## src/rtl/fifo_sram_pkg.sv

```systemverilog
// -----------------------------------------------------------------------------
// fifo_sram_pkg
// Shared definitions for the UART-FIFO to async-SRAM drain path:
//   - state_e : FSM state encoding shared by the top level and the write-cycle
//               sequencer
//   - DATA_W  : SRAM data width (one word = two bytes)
//   - BYTE_W  : FIFO byte width
// -----------------------------------------------------------------------------
package fifo_sram_pkg;

  localparam int DATA_W = 16;
  localparam int BYTE_W = 8;

  typedef enum logic [2:0] {
    IDLE,
    POP,
    LATCH,
    SETUP,
    WRITE,
    HOLD
  } state_e;

endpackage : fifo_sram_pkg

```

## src/rtl/sram_wr_cycle.sv

```systemverilog
// -----------------------------------------------------------------------------
// sram_wr_cycle
// Sequences one asynchronous-SRAM write: SETUP (ce low, we high), WRITE_CYCLES
// cycles of WRITE (ce and we low), then HOLD (we high, ce low). The byte lanes
// requested at start are held for the whole cycle and released after HOLD.
//
// Ports:
//   clk, rst_n          clock, asynchronous active-low reset
//   start               one-cycle request; accepted only while idle
//   ub_n_in, lb_n_in    byte-lane enables (active low) for this write
//   done                high during the HOLD cycle
//   sram_ce_n/we_n      chip enable / write enable (active low)
//   sram_ub_n/lb_n      upper/lower byte enables (active low)
// -----------------------------------------------------------------------------
module sram_wr_cycle
  import fifo_sram_pkg::*;
#(
  parameter int WE_CYCLES = 4
) (
  input  logic clk,
  input  logic rst_n,
  input  logic start,
  input  logic ub_n_in,
  input  logic lb_n_in,
  output logic done,
  output logic sram_ce_n,
  output logic sram_we_n,
  output logic sram_ub_n,
  output logic sram_lb_n
);

  localparam int CNT_W = (WE_CYCLES > 1) ? $clog2(WE_CYCLES) : 1;

  state_e           state_q, state_d;
  logic [CNT_W-1:0] cnt_q, cnt_d;
  logic             ub_n_q, ub_n_d;
  logic             lb_n_q, lb_n_d;

  // NOTE: sequential state uses non-blocking assignments only; combinational
  // logic computes the *_d values with blocking assignments.
  always_ff @(posedge clk or negedge rst_n) begin
    if (!rst_n) begin
      state_q <= IDLE;
      cnt_q   <= '0;
      ub_n_q  <= 1'b1;
      lb_n_q  <= 1'b1;
    end else begin
      state_q <= state_d;
      cnt_q   <= cnt_d;
      ub_n_q  <= ub_n_d;
      lb_n_q  <= lb_n_d;
    end
  end

  // NOTE: every signal written here gets a default first, so no path through
  // the case statement can leave one unassigned and infer a latch.
  always_comb begin
    state_d = state_q;
    cnt_d   = cnt_q;
    ub_n_d  = ub_n_q;
    lb_n_d  = lb_n_q;
    case (state_q)
      IDLE: begin
        if (start) begin
          state_d = SETUP;
          ub_n_d  = ub_n_in;
          lb_n_d  = lb_n_in;
        end
      end
      SETUP: begin
        state_d = WRITE;
        cnt_d   = CNT_W'(WE_CYCLES - 1);
      end
      WRITE: begin
        if (cnt_q == '0) state_d = HOLD;
        else             cnt_d   = cnt_q - 1'b1;
      end
      HOLD: begin
        state_d = IDLE;
        ub_n_d  = 1'b1;
        lb_n_d  = 1'b1;
      end
      default: state_d = IDLE;
    endcase
  end

  // Strobes decode straight from the state register so an asynchronous reset
  // releases ce_n/we_n in the same cycle rather than one edge later.
  assign done      = (state_q == HOLD);
  assign sram_ce_n = !(state_q inside {SETUP, WRITE, HOLD});
  assign sram_we_n = (state_q != WRITE);
  assign sram_ub_n = ub_n_q;
  assign sram_lb_n = lb_n_q;

endmodule : sram_wr_cycle

```

## src/rtl/fifo_sram_writer.sv

```systemverilog
// -----------------------------------------------------------------------------
// fifo_sram_writer
// Paced drain of the UART receive FIFO into asynchronous SRAM. Each rising
// edge of pace pops at most one byte; byte pairs are packed little-endian into
// 16-bit words and written at an auto-incrementing word address. flush commits
// a dangling low byte as a lower-lane-only write with a zero upper byte.
//
// Ports:
//   clk, rst_n            clock, asynchronous active-low reset
//   pace                  pacing strobe (rising edge used)
//   flush                 commit a pending low byte
//   fifo_empty, fifo_dout FIFO status / read data (valid the cycle after pop)
//   fifo_rd_en            one-cycle pop request
//   sram_addr, sram_dq_o  word address / write data
//   sram_ce_n .. lb_n     active-low SRAM controls (oe_n tied inactive)
//   busy                  FSM not in IDLE
//   wrap                  one-cycle pulse when the address wraps to 0
//   words_written         completed writes, saturating
// -----------------------------------------------------------------------------
module fifo_sram_writer
  import fifo_sram_pkg::*;
#(
  parameter int                ADDR_W    = 23,
  parameter int                WE_CYCLES = 4,
  parameter logic [ADDR_W-1:0] MAX_ADDR  = {ADDR_W{1'b1}}
) (
  input  logic              clk,
  input  logic              rst_n,
  input  logic              pace,
  input  logic              flush,
  input  logic              fifo_empty,
  input  logic [7:0]        fifo_dout,
  output logic              fifo_rd_en,
  output logic [ADDR_W-1:0] sram_addr,
  output logic [15:0]       sram_dq_o,
  output logic              sram_ce_n,
  output logic              sram_oe_n,
  output logic              sram_we_n,
  output logic              sram_ub_n,
  output logic              sram_lb_n,
  output logic              busy,
  output logic              wrap,
  output logic [31:0]       words_written
);

  // SETUP is used here as "write cycle in flight"; the sequencer walks the
  // actual SETUP/WRITE/HOLD phases and reports done from its HOLD cycle.
  state_e              state_q, state_d;
  logic                pace_q;
  logic                lo_valid_q, lo_valid_d;
  logic [BYTE_W-1:0]   lo_byte_q, lo_byte_d;
  logic [ADDR_W-1:0]   addr_q, addr_d;
  logic [DATA_W-1:0]   dq_q, dq_d;
  logic                wrap_q, wrap_d;
  logic [31:0]         words_q, words_d;
  logic                pace_edge;
  logic                wr_start, wr_ub_n, wr_lb_n, wr_done;

  // pace_q resets high so a strobe already high when reset releases is not
  // mistaken for a rising edge.
  assign pace_edge = pace & ~pace_q;

  always_ff @(posedge clk or negedge rst_n) begin
    if (!rst_n) begin
      state_q    <= IDLE;
      pace_q     <= 1'b1;
      lo_valid_q <= 1'b0;
      lo_byte_q  <= '0;
      addr_q     <= '0;
      dq_q       <= '0;
      wrap_q     <= 1'b0;
      words_q    <= '0;
    end else begin
      state_q    <= state_d;
      pace_q     <= pace;
      lo_valid_q <= lo_valid_d;
      lo_byte_q  <= lo_byte_d;
      addr_q     <= addr_d;
      dq_q       <= dq_d;
      wrap_q     <= wrap_d;
      words_q    <= words_d;
    end
  end

  always_comb begin
    state_d    = state_q;
    lo_valid_d = lo_valid_q;
    lo_byte_d  = lo_byte_q;
    addr_d     = addr_q;
    dq_d       = dq_q;
    wrap_d     = 1'b0;
    words_d    = words_q;
    wr_start   = 1'b0;
    wr_ub_n    = 1'b1;
    wr_lb_n    = 1'b1;
    case (state_q)
      IDLE: begin
        // A pace edge wins over flush; edges seen in any other state are dropped.
        if (pace_edge && !fifo_empty) begin
          state_d = POP;
        end else if (flush && lo_valid_q) begin
          dq_d       = {{BYTE_W{1'b0}}, lo_byte_q};
          lo_valid_d = 1'b0;
          wr_start   = 1'b1;
          wr_lb_n    = 1'b0;
          state_d    = SETUP;
        end
      end
      POP: state_d = LATCH;
      LATCH: begin
        if (!lo_valid_q) begin
          lo_byte_d  = fifo_dout;
          lo_valid_d = 1'b1;
          state_d    = IDLE;
        end else begin
          dq_d       = {fifo_dout, lo_byte_q};
          lo_valid_d = 1'b0;
          wr_start   = 1'b1;
          wr_ub_n    = 1'b0;
          wr_lb_n    = 1'b0;
          state_d    = SETUP;
        end
      end
      SETUP: begin
        if (wr_done) begin
          state_d = IDLE;
          if (addr_q == MAX_ADDR) begin
            addr_d = '0;
            wrap_d = 1'b1;
          end else begin
            addr_d = addr_q + 1'b1;
          end
          if (words_q != '1) words_d = words_q + 32'd1;
        end
      end
      default: state_d = IDLE;
    endcase
  end

  sram_wr_cycle #(
    .WE_CYCLES (WE_CYCLES)
  ) u_wr_cycle (
    .clk       (clk),
    .rst_n     (rst_n),
    .start     (wr_start),
    .ub_n_in   (wr_ub_n),
    .lb_n_in   (wr_lb_n),
    .done      (wr_done),
    .sram_ce_n (sram_ce_n),
    .sram_we_n (sram_we_n),
    .sram_ub_n (sram_ub_n),
    .sram_lb_n (sram_lb_n)
  );

  assign fifo_rd_en    = (state_q == POP);
  assign busy          = (state_q != IDLE);
  assign sram_oe_n     = 1'b1;
  assign sram_addr     = addr_q;
  assign sram_dq_o     = dq_q;
  assign wrap          = wrap_q;
  assign words_written = words_q;

endmodule : fifo_sram_writer

```

## config.mk

```make
export PLATFORM = ihp-sg13g2
export DESIGN_NAME = fifo_sram_writer
export DESIGN_NICKNAME = d
export VERILOG_FILES = /design/src/rtl/fifo_sram_pkg.sv /design/src/rtl/sram_wr_cycle.sv /design/src/rtl/fifo_sram_writer.sv
export SDC_FILE = /design/constraint.sdc
export NUM_CORES = 1
export LEC_CHECK = 0
export ABC_AREA = 1
export BUFFER_PORTS_ARGS = -buffer_cell sg13g2_buf_4
export CAP_MARGIN = 20
export CORE_UTILIZATION = 30
export DETAILED_ROUTE_END_ITERATION = 10
export MAX_ROUTING_LAYER = Metal4
export SETUP_SLACK_MARGIN = 0.4
export SYNTH_ARGS = -nofsm -noshare
export SYNTH_HDL_FRONTEND = slang
export SYNTH_SLANG_ARGS = --single-unit
```

## constraint.sdc

```tcl
create_clock -name clk -period 2.2 [get_ports clk]
set_clock_uncertainty 0.05 [all_clocks]
set_input_delay 0.22 -clock clk [delete_from_list [all_inputs] [get_ports clk]]
set_output_delay 0.22 -clock clk [all_outputs]
set_load 0.01 [all_outputs]
```

## ihp-sg13g2_excerpts/config.mk

```make
# Excerpt of ihp-sg13g2/config.mk
# A value set with ?= is a default, which the design's own settings replace.
export DONT_USE_CELLS += \
sg13g2_lgcp_1 \
sg13g2_sighold \
sg13g2_slgcp_1 \
sg13g2_dfrbp_2
export IO_PLACER_V ?= Metal2
export IO_PLACER_H ?= Metal3
export CORE_MARGIN ?= 17.5
export PLACE_DENSITY ?= 0.65
export MIN_ROUTING_LAYER    ?= Metal2
export MAX_ROUTING_LAYER    ?= Metal5
```

## ihp-sg13g2_excerpts/tech.lef

```lef
# Excerpt of ihp-sg13g2/lef/sg13g2_tech.lef
LAYER Metal1
  TYPE ROUTING ;
  DIRECTION HORIZONTAL ;
  PITCH 0.42 ;
  WIDTH 0.16 ;
END Metal1
LAYER Metal2
  TYPE ROUTING ;
  DIRECTION VERTICAL ;
  PITCH 0.48 ;
  WIDTH 0.20 ;
END Metal2
LAYER Metal3
  TYPE ROUTING ;
  DIRECTION HORIZONTAL ;
  PITCH 0.42 ;
  WIDTH 0.20 ;
END Metal3
LAYER Metal4
  TYPE ROUTING ;
  DIRECTION VERTICAL ;
  PITCH 0.48 ;
  WIDTH 0.20 ;
END Metal4
LAYER Metal5
  TYPE ROUTING ;
  DIRECTION HORIZONTAL ;
  PITCH 0.42 ;
  WIDTH 0.20 ;
END Metal5
# Excerpt of ihp-sg13g2/lef/sg13g2_stdcell.lef
SITE CoreSite
  CLASS CORE ;
  SIZE 0.48 BY 3.78 ;
END CoreSite
```

## ihp-sg13g2_excerpts/setRC.tcl

```tcl
# Excerpt of ihp-sg13g2/setRC.tcl
# Resistance in kohm and capacitance in pF, per um of wire. Final timing uses extracted values instead.
set_layer_rc -layer Metal2 -resistance 2.53519E-03 -capacitance 1.69121E-04
set_layer_rc -layer Metal3 -resistance 1.54329E-03 -capacitance 1.82832E-04
set_layer_rc -layer Metal4 -resistance 6.31424E-04 -capacitance 1.66454E-04
set_layer_rc -layer Metal5 -resistance 6.84051E-04 -capacitance 8.57431E-05
set_wire_rc -signal -resistance 2.07259E-03 -capacitance 1.73072E-04
set_wire_rc -clock -resistance 2.48603E-03 -capacitance 1.44812E-04
```

## ihp-sg13g2_excerpts/cells.lib

```liberty
/* Excerpt of the cell library that the flow read, with its values unchanged. Cells: for some kinds
   of gate, the type with the most instances after synthesis of run 1. It also covers part of the
   worst setup path after layout of run 1. Some of that path's arcs have their delay table, with
   only the index points near the path's slews and loads. Other cells, attributes and tables are
   omitted. */
/* ihp-sg13g2/lib/sg13g2_stdcell_typ_1p20V_25C.lib */
library (sg13g2_stdcell_typ_1p20V_25C) {
  delay_model : table_lookup;
  capacitive_load_unit (1,pf);
  leakage_power_unit : "1pW";
  time_unit : "1ns";
  voltage_unit : "1V";
  nom_temperature : 25;
  nom_voltage : 1.2;
  operating_conditions (sg13g2_stdcell_typ_1p20V_25C) {
    process : 1;
    temperature : 25;
    voltage : 1.2;
  }
  lu_table_template (TIMING_DELAY_7x7ds1) {
    variable_1 : input_net_transition;
    variable_2 : total_output_net_capacitance;
  }
  cell (sg13g2_buf_1) {
    area : 7.2576;
    pin (X) {
      direction : "output";
      function : "A";
      timing () {
        related_pin : "A";
        timing_sense : positive_unate;
        timing_type : combinational;
        cell_rise (TIMING_DELAY_7x7ds1) {
          index_1 ("0.0186, 0.0966, 0.174");
          index_2 ("0.001, 0.0234, 0.039");
          values ( \
            "0.0497009, 0.115315, 0.158891", \
            "0.0829743, 0.149228, 0.192875", \
            "0.103788, 0.170779, 0.214343" \
          );
        }
      }
    }
    pin (A) {
      direction : "input";
      capacitance : 0.00226339;
    }
  }
  cell (sg13g2_buf_4) {
    area : 14.5152;
    pin (X) {
      direction : "output";
      function : "A";
      timing () {
        related_pin : "A";
        timing_sense : positive_unate;
        timing_type : combinational;
        cell_rise (TIMING_DELAY_7x7ds1) {
          index_1 ("0.0186, 0.0966");
          index_2 ("0.001, 0.0936");
          values ( \
            "0.0708627, 0.146472", \
            "0.112562, 0.189354" \
          );
        }
      }
    }
    pin (A) {
      direction : "input";
      capacitance : 0.00370215;
    }
  }
  cell (sg13g2_dfrbpq_1) {
    area : 48.9888;
    cell_leakage_power : 510.516;
    pin (Q) {
      direction : "output";
      function : "IQ";
    }
    pin (CLK) {
      direction : "input";
      capacitance : 0.00276968;
    }
    pin (D) {
      direction : "input";
      capacitance : 0.00141962;
    }
    pin (RESET_B) {
      direction : "input";
      capacitance : 0.00508666;
    }
    ff (IQ,IQN) {
      clear : "RESET_B'";
      clocked_on : "CLK";
      next_state : "D";
    }
  }
  cell (sg13g2_dfrbpq_2) {
    area : 50.8032;
    pin (Q) {
      direction : "output";
      function : "IQ";
      timing () {
        related_pin : "CLK";
        timing_sense : non_unate;
        timing_type : rising_edge;
        cell_rise (TIMING_DELAY_7x7ds1) {
          index_1 ("0.0186, 0.0966");
          index_2 ("0.001, 0.0468");
          values ( \
            "0.167479, 0.239245", \
            "0.205028, 0.276785" \
          );
        }
      }
    }
    pin (CLK) {
      direction : "input";
      capacitance : 0.00277906;
    }
    pin (D) {
      direction : "input";
      capacitance : 0.00142328;
    }
    pin (RESET_B) {
      direction : "input";
      capacitance : 0.00513072;
    }
    ff (IQ,IQN) {
      clear : "RESET_B'";
      clocked_on : "CLK";
      next_state : "D";
    }
  }
  cell (sg13g2_inv_1) {
    area : 5.4432;
    cell_leakage_power : 63.0032;
    pin (Y) {
      direction : "output";
      function : "!(A)";
    }
    pin (A) {
      direction : "input";
      capacitance : 0.00286745;
    }
  }
  cell (sg13g2_nand2_1) {
    area : 7.2576;
    cell_leakage_power : 81.2456;
    pin (Y) {
      direction : "output";
      function : "!(A*B)";
    }
    pin (A) {
      direction : "input";
      capacitance : 0.00288593;
    }
    pin (B) {
      direction : "input";
      capacitance : 0.00297812;
    }
  }
  cell (sg13g2_o21ai_1) {
    area : 9.072;
    cell_leakage_power : 126.64;
    pin (Y) {
      direction : "output";
      function : "!((A1+A2)*B1)";
    }
    pin (A1) {
      direction : "input";
      capacitance : 0.00337155;
    }
    pin (A2) {
      direction : "input";
      capacitance : 0.0033406;
    }
    pin (B1) {
      direction : "input";
      capacitance : 0.00320963;
    }
  }
}
```

* Word level (Yosys, flattened, before mapping)
Index checks and enable logic that the tools add are counted.
Operators by class: add/sub/neg operators 3, equal/unequal tests 17, bitwise operators 3, mux-type cells 34, reduce and logical (&&, ||, !) cells 21
Operators with widths (count):
- 16-bit two-way mux | 3
- 32-bit by 1-bit adder with 32-bit output, second input constant | 1
- 32-bit != test, second input constant | 1
- 16-bit one-hot mux with 2 select lines | 1
- 23-bit by 1-bit adder with 23-bit output, second input constant | 1
- 23-bit equality test, second input constant | 1
- 23-bit two-way mux | 1
- 3-bit two-way mux | 5
- 1-bit two-way mux | 14
- 3-bit one-hot mux with 4 select lines | 1
- 2-bit AND reduction | 6
- 1-bit one-hot mux with 2 select lines | 5
- 3-bit by 2-bit equality test with 1-bit output, second input constant | 3
- 3-bit one-hot mux with 3 select lines | 1
- 2-bit != test, second input constant | 4
- 3-bit equality test, second input constant | 2
- 3-bit zero test | 2
- 2-bit by 1-bit != test with 1-bit output, second input constant | 3
- 3-bit != test, second input constant | 2
- 3-bit AND reduction | 2
- 2-bit nonzero test | 3
- 3-bit nonzero test | 2
- 2-bit two-way mux | 2
- 2-bit one-hot mux with 2 select lines | 1
- other kinds (8) | 11
Storage, ports and cells: output and inout port bits 79, input port bits 13, flip-flop bits (word level) 92, word-level logic and storage cells 90

* Logic depth before layout (Yosys ltp)
Gate-level depths: netlist of run 1.
depth in word-level cells 7, gate-level depth with buffers 14, depth with buffers taken out 13

* Cells and area by module
Synthesis of run 1 repeated with hierarchy kept, for this count alone.
Unflattened totals: cells, all modules 458, area, all modules 7791.0 µm²
Modules (own cells, without submodules):
- fifo_sram_writer | instances 1, cells an instance 419, area an instance 7197.7 µm²
- sram_wr_cycle | instances 1, cells an instance 39, area an instance 593.3 µm²

* Worst setup path before layout of run 1
Ideal clock, no wire load.
path type register -> register, start register words_q[0], in the netlist words_written[0], end register words_q[4], in the netlist words_written[4], setup time 0.128 ns, path slack -0.085 ns, cell stages (with the launch flop) 15, arrival time 2.107 ns, cells stage by stage dfrbpq_1 > nand3_1 > nor3_2 > nand4_1 > nor3_2 > nand4_1 > nor2_1 > nand4_1 > nor3_1 > nand4_1 > nand2_1 > buf_1 > buf_1 > nand2_1 > o21ai_1
On the way: cells in the longest elaborated chain, start to end 2
RTL lines:
- from (decl) | RTL line fifo_sram_writer.sv:55 | logic [31:0] words_q, words_d;
- from (signal assigned) | RTL line fifo_sram_writer.sv:81 | words_q <= words_d;
- branches (longest 2 deep; another with 32-bit by 1-bit adder with 32-bit output)
Several ways; the timed one is not identified. A chain may end at the register's enable or synchronous reset.

* Worst setup path in the final report of run 1
start register words_q[2], in the netlist words_written[2], end output port words_written[2]
RTL lines:
- to (decl) | RTL line fifo_sram_writer.sv:43 | output logic [31:0] words_written
No word-level cell between the ends.

* Cells and area after synthesis of run 1, for the excerpt's cell types
Instances and area:
- dfrbpq_1 | count 91, area of all instances 4458.0 µm²
- inv_1 | count 61, area of all instances 332.0 µm²
- nand2_1 | count 54, area of all instances 391.9 µm²
- o21ai_1 | count 46, area of all instances 417.3 µm²
- buf_1 | count 10, area of all instances 72.6 µm²
- other types (15) | count 167, area of all instances 1914.2 µm²
- total | count 429, area of all instances 7586.0 µm²

* Cell delays on the worst setup path of the routed design of run 1
Extracted parasitics: loads include the wires, and delays are computed at the effective capacitance, not at the whole load.
Launch: path type register -> output, launch clock arrival 0.3006 ns
Arcs:
- dfrbpq_2 | timing arc CLK -> Q, edge in and out rise -> rise, wire delay to the input 0.0000 ns, input transition 0.0294 ns, load capacitance 0.0092 pF, cell delay 0.1855 ns
- buf_1 | timing arc A -> X, edge in and out rise -> rise, wire delay to the input 0.0001 ns, input transition 0.0334 ns, load capacitance 0.0029 pF, cell delay 0.0617 ns
- buf_1 | timing arc A -> X, edge in and out rise -> rise, wire delay to the input 0.0000 ns, input transition 0.0226 ns, load capacitance 0.0049 pF, cell delay 0.0629 ns
- buf_1 | timing arc A -> X, edge in and out rise -> rise, wire delay to the input 0.0000 ns, input transition 0.0295 ns, load capacitance 0.0036 pF, cell delay 0.0619 ns
- buf_1 | timing arc A -> X, edge in and out rise -> rise, wire delay to the input 0.0000 ns, input transition 0.0248 ns, load capacitance 0.0044 pF, cell delay 0.0624 ns
- buf_1 | timing arc A -> X, edge in and out rise -> rise, wire delay to the input 0.0000 ns, input transition 0.0277 ns, load capacitance 0.0068 pF, cell delay 0.0704 ns
- buf_1 | timing arc A -> X, edge in and out rise -> rise, wire delay to the input 0.0001 ns, input transition 0.0366 ns, load capacitance 0.0032 pF, cell delay 0.0638 ns
- buf_1 | timing arc A -> X, edge in and out rise -> rise, wire delay to the input 0.0000 ns, input transition 0.0237 ns, load capacitance 0.0088 pF, cell delay 0.0746 ns
- buf_1 | timing arc A -> X, edge in and out rise -> rise, wire delay to the input 0.0001 ns, input transition 0.0444 ns, load capacitance 0.0066 pF, cell delay 0.0770 ns
- buf_1 | timing arc A -> X, edge in and out rise -> rise, wire delay to the input 0.0001 ns, input transition 0.0364 ns, load capacitance 0.0053 pF, cell delay 0.0698 ns
- buf_1 | timing arc A -> X, edge in and out rise -> rise, wire delay to the input 0.0001 ns, input transition 0.0313 ns, load capacitance 0.0031 pF, cell delay 0.0613 ns
- buf_1 | timing arc A -> X, edge in and out rise -> rise, wire delay to the input 0.0000 ns, input transition 0.0232 ns, load capacitance 0.0072 pF, cell delay 0.0699 ns
- buf_1 | timing arc A -> X, edge in and out rise -> rise, wire delay to the input 0.0001 ns, input transition 0.0384 ns, load capacitance 0.0032 pF, cell delay 0.0646 ns
- buf_1 | timing arc A -> X, edge in and out rise -> rise, wire delay to the input 0.0000 ns, input transition 0.0237 ns, load capacitance 0.0072 pF, cell delay 0.0701 ns
- buf_1 | timing arc A -> X, edge in and out rise -> rise, wire delay to the input 0.0001 ns, input transition 0.0383 ns, load capacitance 0.0028 pF, cell delay 0.0634 ns
- buf_1 | timing arc A -> X, edge in and out rise -> rise, wire delay to the input 0.0000 ns, input transition 0.0223 ns, load capacitance 0.0049 pF, cell delay 0.0627 ns
- buf_1 | timing arc A -> X, edge in and out rise -> rise, wire delay to the input 0.0000 ns, input transition 0.0294 ns, load capacitance 0.0036 pF, cell delay 0.0620 ns
- buf_1 | timing arc A -> X, edge in and out rise -> rise, wire delay to the input 0.0000 ns, input transition 0.0250 ns, load capacitance 0.0188 pF, cell delay 0.1044 ns
- buf_4 | timing arc A -> X, edge in and out rise -> rise, wire delay to the input 0.0001 ns, input transition 0.0839 ns, load capacitance 0.0143 pF, cell delay 0.1167 ns
At the end point: arrival time 1.7670 ns, data required time 1.9300 ns, path slack 0.1630 ns

==> results of run 1 <==
## critical path, stage by stage (launching register included)
cell and delay [ns]:
dfrbpq_2 0.19, buf_1 0.06, buf_1 0.06, buf_1 0.06, buf_1 0.06, buf_1 0.07
buf_1 0.06, buf_1 0.07, buf_1 0.08, buf_1 0.07, buf_1 0.06, buf_1 0.07
buf_1 0.06, buf_1 0.07, buf_1 0.06, buf_1 0.06, buf_1 0.06, buf_1 0.10
buf_4 0.12
## power by group through the flow
stage / clock (W) / combinational (W) / sequential (W)
6_report: 0.00167 / 0.000976 / 0.00285
2_1_floorplan: 0 / 0.000493 / 0.00287
5_1_grt: 0.00178 / 0.00108 / 0.00288
3_5_place_dp: 0 / 0.000915 / 0.00289
3_3_place_gp: 0 / 0.000901 / 0.00288
4_1_cts: 0.00171 / 0.000979 / 0.00285
## kinds of logic after synthesis
logic type             count (synthesis)  synth area share
AND/OR/NAND/NOR                      150             0.172
flip-flops                            91             0.588
buffers and inverters                 72            0.0543
AO/OA/AOI/OAI                         60            0.0725
XOR/XNOR                              39            0.0746
multiplexers                          16            0.0383
other                                  1          0.000957
## sequential cells by signal (all words and copies together), names as in the netlist
| register | cells |
|---|---|
| u_wr_cycle.sram_lb_n | 1 |
| sram_dq_o | 16 |
| sram_addr | 23 |
| u_wr_cycle.state_q | 3 |
| pace_q | 1 |
| wrap | 1 |
| u_wr_cycle.cnt_q | 2 |
| lo_byte_q | 8 |
| u_wr_cycle.sram_ub_n | 1 |
| lo_valid_q | 1 |
| words_written | 32 |
| state_q | 2 |
## path summary, 6_finish.rpt
check / endpoint / slack, ns / depth (start not counted)
worst max-delay path: words_written[2] / 0.16 / 18
worst min-delay path: sram_dq_o[15] / 0.04 / 3
worst max register to register: words_written[27] / 0.20 / 14
worst min register to register: u_wr_cycle.state_q[0] / 0.23 / 1
max in group asynchronous: sram_addr[9] / 1.35 / 4
min in group asynchronous: words_written[21] / 0.09 / 1
## timing repair
item,in CTS,in global routing
endpoints found under the setup margin,39,41
gates resized for setup,44,9
hold endpoints to repair,1,0
pin swaps,22,9
setup buffers,32,22
hold buffers,1,0
## cells in the mapped netlist, drive strengths merged (5+ instances only)
cell type,count,area share
a21oi,12,0.014
buf,10,0.0096
dfrbpq,91,0.59
inv,62,0.045
mux2,16,0.038
nand2,54,0.052
nand2b,5,0.0060
nand3,22,0.026
nand4,13,0.019
nor2,23,0.022
nor2b,12,0.014
nor3,21,0.033
o21ai,46,0.055
xnor2,27,0.052
xor2,12,0.023
## stage by stage
step | cell area [µm²] | utilization | hold WS, ns | instances
after detailed placement | 9290 | 0.379 | 0.219 | 555
after floorplan | 7850 | - | 0.206 | 429
after CTS | 10600 | 0.433 | 0.0257 | 619
final | 10800 | 0.441 | 0.0400 | 641
after global placement | 9290 | 0.379 | 0.213 | 555
after global routing | 10800 | 0.441 | 0.000367 | 641
## area by class of cell
type	instances	area (µm²)	share of cell area
clock inverters	5	27.2	0.00252
inverters	62	354	0.0327
clock buffers	26	815	0.0753
repair buffers	191	2250	0.208
tie cells	1	7.26	0.000671
multi-input cells	265	2900	0.268
flip-flops and latches	91	4470	0.413
## per-layer routing
layer	global-route usage	routed length [µm]	share of wire
Metal2	0.142	8560	0.56
Metal3	0.0882	6530	0.43
Metal4	0.000474	192	0.013
Metal5	-	0	0
==> run metrics, run 1 <==
final cycle utilization of the critical path=0.926; I/O pins=92; overall die width=194 µm; share of final-layout standard cells stronger than drive strength 1=0.300; Mapped Nets=442; Port Buffers=90; internal power summed over all cells=0.00439 W; total via count in the routed design=3437; root buffer selected by CTS=buf_8; Routed Antenna Nets=0; Inserted Clock Buffers=17; portion of total power attributed to sequential cells=0.518; data arrival time of the worst path=1.77 ns; Distinct cells, synth=20; DRC violation count after routing=0; fill count=1455; Crit. End Element=output port; Worst Max-Slew Pin Slew=0.300 ns; standard cell core area=24500 µm²; insertion delay to the later sink of the worst-skew pair=0.30 ns; most common cell after layout, fill and taps aside=buf_4; final number of max-transition violations=0; sw frac=0.202; endpoints failing hold=0; Clock Sinks=91; cell row count=41; Detail Placement HPWL=11400 µm; count of H-tree levels built during CTS=4; combinational power share=0.178; Setup crit start=words_written[2]; area grow syn2layout=42.6%; vias in the first global route=3592; violated checks=fanout limit; clock network fraction of total power=0.304; synth warn=1; unrepaired setup endpoints after global routing=yes; CP startpoint kind=register; slew margin rel.=0.880; PwrDens=508 nW/µm²; DR vias/cell=5.36; cell count after synthesis=429; upper clock frequency limit=0.491 GHz; buffer depth of the longest clock path=2; Setup CP Type=register to output port; antenna violations before repair=0; endpoints failing setup=0; GR Util All Layers=0.0777; die area=37600 µm²; Tmin final=2.04 ns; TritonCTS clock tree=built; clock-pin slew on the worst setup and hold paths=0.03 ns; Total Power Consumption=0.00550 W; number of tap cells inserted=0; DRT Pass-1 Iters=4; final wirelength=15300 µm; share of synthesized area occupied by flip-flops and latches=0.588; Leak=939 nW; Hold Path Origin=fifo_dout[7]; die boundary height=194 µm; number of violations reported at the end of detailed-routing iteration 0=202; initial standard-cell utilization of the core=0.309; # nets final=642; peak supply drop=5160 µV; largest fanout on the critical path=3; synthesized area per cell=17.7 µm²; commonest cells after routing, fill and taps aside=buf_4 (90), buf_1 (88), dfrbpq_1 (83); Reg2Reg Launch Point=words_written[2]; #FFs+latches synth=91; max-fanout violation count=1; data required time of the worst path=1.93 ns; Synth Flop Type=dfrbpq_1; switching power summed over all nets=0.00111 W; wire length per cell after detailed routing=23.8 µm; Setup WS post-layout=0.163 ns; area of the mapped netlist=7590 µm²; Placement Setup Slack=0.0406 ns; first-pass GRT wire length=23600 µm; maximum number of pins on one net before global-route repair=17; result of the run=finished with violations; type of the tightest min-delay check=input port to register; setup_tns=0 ns; Routability Congestion=0.667; number of violations of the max-capacitance limit=0; number of diodes=0; remaining global-route overflow=0
Power figures use the tool's default switching activity.
==> run 2: changes to the inputs <==
- CELL_PAD_IN_SITES_DETAIL_PLACEMENT: unset -> 2
- CELL_PAD_IN_SITES_GLOBAL_PLACEMENT: unset -> 2
- CORE_ASPECT_RATIO: unset -> 1.25
- PLACE_DENSITY_LB_ADDON: unset -> 0.1
==> run metrics, run 2 (same netlist as run 1, synthesis figures left out) <==
upper clock frequency limit=0.501 GHz; standard cell core area=24600 µm²; critical register-to-register path endpoint=words_written[22]; remaining global-route overflow=0; data arrival time of the worst path=2.10 ns; final wirelength=17500 µm; Hold Path Origin=fifo_dout[3]; endpoints failing hold=0; Port Buffers=90; Detail Placement HPWL=13000 µm; Routability Congestion=0.658; cell row count=46; first-pass GRT wire length=27300 µm; placed instance area=9300 µm²; DRT Pass-1 Iters=4; initial standard-cell utilization of the core=0.308; count of H-tree levels built during CTS=4; violated checks=fanout limit; Setup CP Type=register to register; global-route Metal2 utilization=0.175; die area=37700 µm²; slew margin rel.=0.896; final number of max-transition violations=0; Total Power Consumption=0.00559 W; Tmin final=2.00 ns; Crit. End Element=register; Inserted Clock Buffers=17; DRC violation count after routing=0; final cycle utilization of the critical path=0.907; depth of the worst register-to-register path=15; DR vias/cell=5.38; Clock Sinks=91; library cell appearing most often on the critical path=nand4_1; maximum number of pins on one net before global-route repair=17; critical path depth=15; overall die width=177 µm; TritonCTS clock tree=built; insertion delay to the later sink of the worst-skew pair=0.29 ns; result of the run=finished with violations; share of final-layout standard cells stronger than drive strength 1=0.310; Reg2Reg Launch Point=words_written[2]; Largest register FFs=32; number of violations reported at the end of detailed-routing iteration 0=114; clock-pin slew on the worst setup and hold paths=0.03 ns; unrepaired setup endpoints after global routing=yes; GR Util All Layers=0.0890; largest fanout on the critical path=5; global routing Metal4 resource utilization=0; end point of the worst hold path=sram_dq_o[11]; max incr delay on CP=0.19 ns; R2R setup slack=0.20 ns; Setup crit start=words_written[2]; die boundary height=213 µm; multi-input combinational cell area=2880 µm²; area grow syn2layout=44.8%; data required time of the worst path=2.30 ns; number of violations of the max-capacitance limit=0; global-route layer with the greatest usage=Metal2; fill count=1570; number of diodes=0; Worst Max-Slew Pin Slew=0.262 ns; endpoints failing setup=0; peak supply drop=5890 µV; Worst Path Buf+Inv=3; type of the tightest min-delay check=input port to register; most common cell after layout, fill and taps aside=buf_4; Routed Antenna Nets=0; CP startpoint kind=register; max-fanout violation count=1; number of tap cells inserted=0; slowest cell on the critical path=dfrbpq_2; PwrDens=509 nW/µm²; wire length per cell after detailed routing=27.3 µm; Leak=919 nW; # nets final=642; utilization after layout=0.446; commonest cells after routing, fill and taps aside=buf_4 (90), dfrbpq_1 (82), buf_1 (81); global routing usage on Metal3=0.0915; buffer depth of the longest clock path=2; root buffer selected by CTS=buf_8; I/O pins=92; cell type group with the largest total delay on the critical path=simple AND/OR/NAND/NOR gates; antenna violations before repair=0; cell depth of the worst min-delay path=3; combined flip-flop and latch cell area=4470 µm²; final design area excluding fillers=11000 µm²; vias in the first global route=3918; total via count in the routed design=3457; series of cell instances along the critical path=nand3_1, nor3_2, nand4_1, buf_2, nor3_2, nand4_1, nor2_1, nand4_1, nor3_2, nand4_1, nand2_2, buf_8, buf_8, nand2_2, o21ai_1
[run 2: cell types whose count changed in the layout (fill, tap and decap cells not counted), sizes merged]
cell / change
buf: +1
[run 2: worst max-delay path by stage]
stage,slack (ns),endpoint
final,0.20,words_written[22]
after global routing,0.008,words_written[16]
after CTS,0.24,wrap
after detailed placement,0.003,words_written[15]
after global placement,0.11,words_written[27]
after floorplan,-0.06,wrap
[run 2: area by class of cell]
cell class / count / share of cell area
flip-flops and latches: 91 / 0.407
multi-input cells: 265 / 0.263
repair buffers: 191 / 0.220
clock buffers: 27 / 0.0748
inverters: 62 / 0.0316
clock inverters: 5 / 0.00248
tie cells: 1 / 0.000661
[run 2: report_power, final]
part / switching, W / internal [W]
registers: 0.000126 / 0.00272
logic: 0.000492 / 0.000565
clock network: 0.000544 / 0.00115
[run 2: worst register-to-register path: stages (launching register included)]
cell and delay [ns]:
dfrbpq_2 0.19, nand3_1 0.12, nor3_2 0.10, nand4_1 0.11, buf_2 0.11, nor3_2 0.08, nand4_1 0.13, nor2_1 0.10
nand4_1 0.13, nor3_2 0.15, nand4_1 0.18, nand2_2 0.12, buf_8 0.12, buf_8 0.08, nand2_2 0.04, o21ai_1 0.05
[run 2: per-layer routing]
| metal | vias to the layer above | routed length (µm) |
|---|---|---|
| Metal5 | - | 0 |
| Metal4 | 0 | 55 |
| Metal3 | 8 | 6970 |
| Metal2 | 1564 | 10500 |
| Metal1 | 1885 | - |
[run 2: what timing repair did]
item,in CTS,in global routing
resized for setup,58,17
pin swaps,20,14
hold endpoints to repair,1,0
setup buffers,32,17
endpoints found under the setup margin,37,47
gates cloned,0,0
hold buffers,1,0
[run 2: metrics by stage]
step	std cells	hold WS, ns	setup TNS (ns)	worst slack [ns]
2_1_floorplan	429	0.206	-0.735	-0.0571
3_3_place_gp	560	0.215	0	0.112
3_5_place_dp	560	0.219	0	0.00330
4_1_cts	625	0.0270	0	0.235
5_1_grt	642	0.0251	0	0.00793
6_report	642	0.0456	0	0.205
==> run 3: changes to the inputs <==
- clock period: 2.2 -> 1.79 ns (I/O delays scaled with it)
==> run metrics, run 3 (same netlist as run 1, synthesis figures left out) <==
# nets final=692; max-fanout violation count=1; share of final-layout standard cells stronger than drive strength 1=0.309; routed length on Metal4=46 µm; final design area excluding fillers=11400 µm²; Detail Placement HPWL=13300 µm; wire length per cell after detailed routing=26.4 µm; Tmin final=2.18 ns; termination of the worst setup path=words_written[4]; number of tap cells inserted=0; type of the tightest min-delay check=input port to register; TritonCTS clock tree=built; post-route insts no fill=692; overall die width=177 µm; PwrDens=610 nW/µm²; root buffer selected by CTS=buf_8; CP startpoint kind=register; DRC violation count after routing=0; Setup CP Type=register to register; uppermost routed layer=Metal4; Clock Sinks=91; series of cell instances along the critical path=nand3_1, buf_1, buf_1, buf_1, buf_2, buf_2, buf_2, buf_2, buf_2, buf_2, buf_2, buf_2, buf_2, buf_1, buf_1, buf_1, buf_1, buf_1, buf_1, buf_1, buf_2, o21ai_1, nand2b_1, o21ai_1; data arrival time of the worst path=2.31 ns; remaining global-route overflow=0; data required time of the worst path=1.91 ns; maximum number of pins on one net before global-route repair=17; endpoints failing hold=0; final cycle utilization of the critical path=1.22; violated checks=fanout limit, setup timing; slew margin rel.=0.905; Setup WS post-layout=-0.393 ns; Routability Congestion=0.633; commonest cells after routing, fill and taps aside=buf_1 (115), buf_4 (90), dfrbpq_1 (85); result of the run=finished with violations; internal power summed over all cells=0.00549 W; post-route Metal2 wirelength=11000 µm; slowest cell on the critical path=dfrbpq_2; vias in the first global route=4208; clock network fraction of total power=0.297; die area=37700 µm²; Crit. End Element=register; R2R setup slack=-0.39 ns; largest fanout on the critical path=3; area grow syn2layout=50.6%; critical register-to-register path endpoint=words_written[4]; Worst Max-Slew Pin Slew=0.238 ns; sw frac=0.211; total via count in the routed design=3672; Port Buffers=90; Reg2Reg Launch Point=words_written[1]; DR vias/cell=5.31; most common cell after layout, fill and taps aside=buf_1; peak supply drop=19100 µV; Leak=897 nW; portion of total power attributed to sequential cells=0.500; antenna violations before repair=0; Routed Antenna Nets=0; endpoints failing setup=41; placed cell count=592; DRT Pass-1 Iters=4; cell row count=46; initial standard-cell utilization of the core=0.308; final wirelength=18300 µm; Setup crit start=words_written[1]; switching power summed over all nets=0.00147 W; first-pass GRT wire length=28700 µm; depth of the worst register-to-register path=24; count of H-tree levels built during CTS=4; standard cell core area=24600 µm²; DR WL Metal3=7220 µm; max incr delay on CP=0.19 ns; combinational power share=0.203; unrepaired setup endpoints after global routing=yes; clock-pin slew on the worst setup and hold paths=0.03 ns; cell type group with the largest total delay on the critical path=buffers and inverters; upper clock frequency limit=0.458 GHz; number of diodes=0; Inserted Clock Buffers=17; critical path depth=24; Worst Path Buf+Inv=20; insertion delay to the later sink of the worst-skew pair=0.30 ns; buffer depth of the longest clock path=2; die boundary height=213 µm; I/O pins=92; number of violations of the max-capacitance limit=0; GR Util All Layers=0.0920; Total Power Consumption=0.00696 W; final number of max-transition violations=0; placed instance area=9710 µm²; Largest register FFs=32; number of violations reported at the end of detailed-routing iteration 0=124
==> run 3: cell count changes in the layout (fill, tap and decap cells not counted), sizes merged <==
| cell | delta |
|---|---|
| dlygate4sd3 | +3 |
| buf | +47 |
==> run 3: through the flow <==
step                 util  setup slack (ns)  setup TNS, ns  hold WS, ns
floorplan               -            -0.467         -14.83        0.189
global placement    0.394            -0.175          -4.56        0.241
detailed placement  0.394            -0.273          -7.10        0.242
CTS                 0.452            -0.173          -4.63     0.000766
global route        0.464            -0.533         -18.66      0.00869
finish              0.464            -0.393         -10.43       0.0196
==> run 3: power groups by stage <==
stage / Combinational, W / Sequential (W) / Clock, W
after floorplan: 0.000606 / 0.00353 / 0
after global placement: 0.00127 / 0.00350 / 0
after detailed placement: 0.00132 / 0.00350 / 0
after CTS: 0.00136 / 0.00349 / 0.00212
after global routing: 0.00156 / 0.00351 / 0.00221
final: 0.00142 / 0.00348 / 0.00207
==> run 3: worst min path at each step <==
stage,slack (ns),cells after the start,end,startpoint
3_5_place_dp,0.24,1,sram_addr[17],sram_addr[17]
5_1_grt,0.009,3,sram_dq_o[10],fifo_dout[2]
4_1_cts,0.0008,3,sram_dq_o[14],fifo_dout[6]
2_1_floorplan,0.19,1,pace_q,pace
3_3_place_gp,0.24,2,sram_dq_o[14],sram_dq_o[14]
6_report,0.02,3,sram_dq_o[12],fifo_dout[4]
==> run 3: timing repair <==
action                     4_1_cts  5_1_grt
gates resized for setup         28       38
pin swaps                       10       15
setup buffers                   44       20
hold buffers                     4        0
setup endpoints to repair       62       69
hold endpoints to repair         4        0
==> run 3: worst min-delay path, cell delays in order <==
cell and delay (ns):
buf_4 0.06, nand3_1 0.04, o21ai_1 0.05
==> run 3: area by class of cell <==
class                      count  area, µm²
timing repair buffer         241       2840
clock inverter                 5       27.2
sequential                    91       4470
multi-input combinational    265       2910
tie                            1       7.26
fill                        1564      13200
clock buffer                  27        822
inverter                      62        348
==> run 3: metal layers <==
| layer | up-vias | track usage |
|---|---|---|
| Metal1 | 1988 | - |
| Metal2 | 1673 | 0.177 |
| Metal3 | 11 | 0.0973 |
| Metal4 | 0 | 0 |
| Metal5 | - | - |
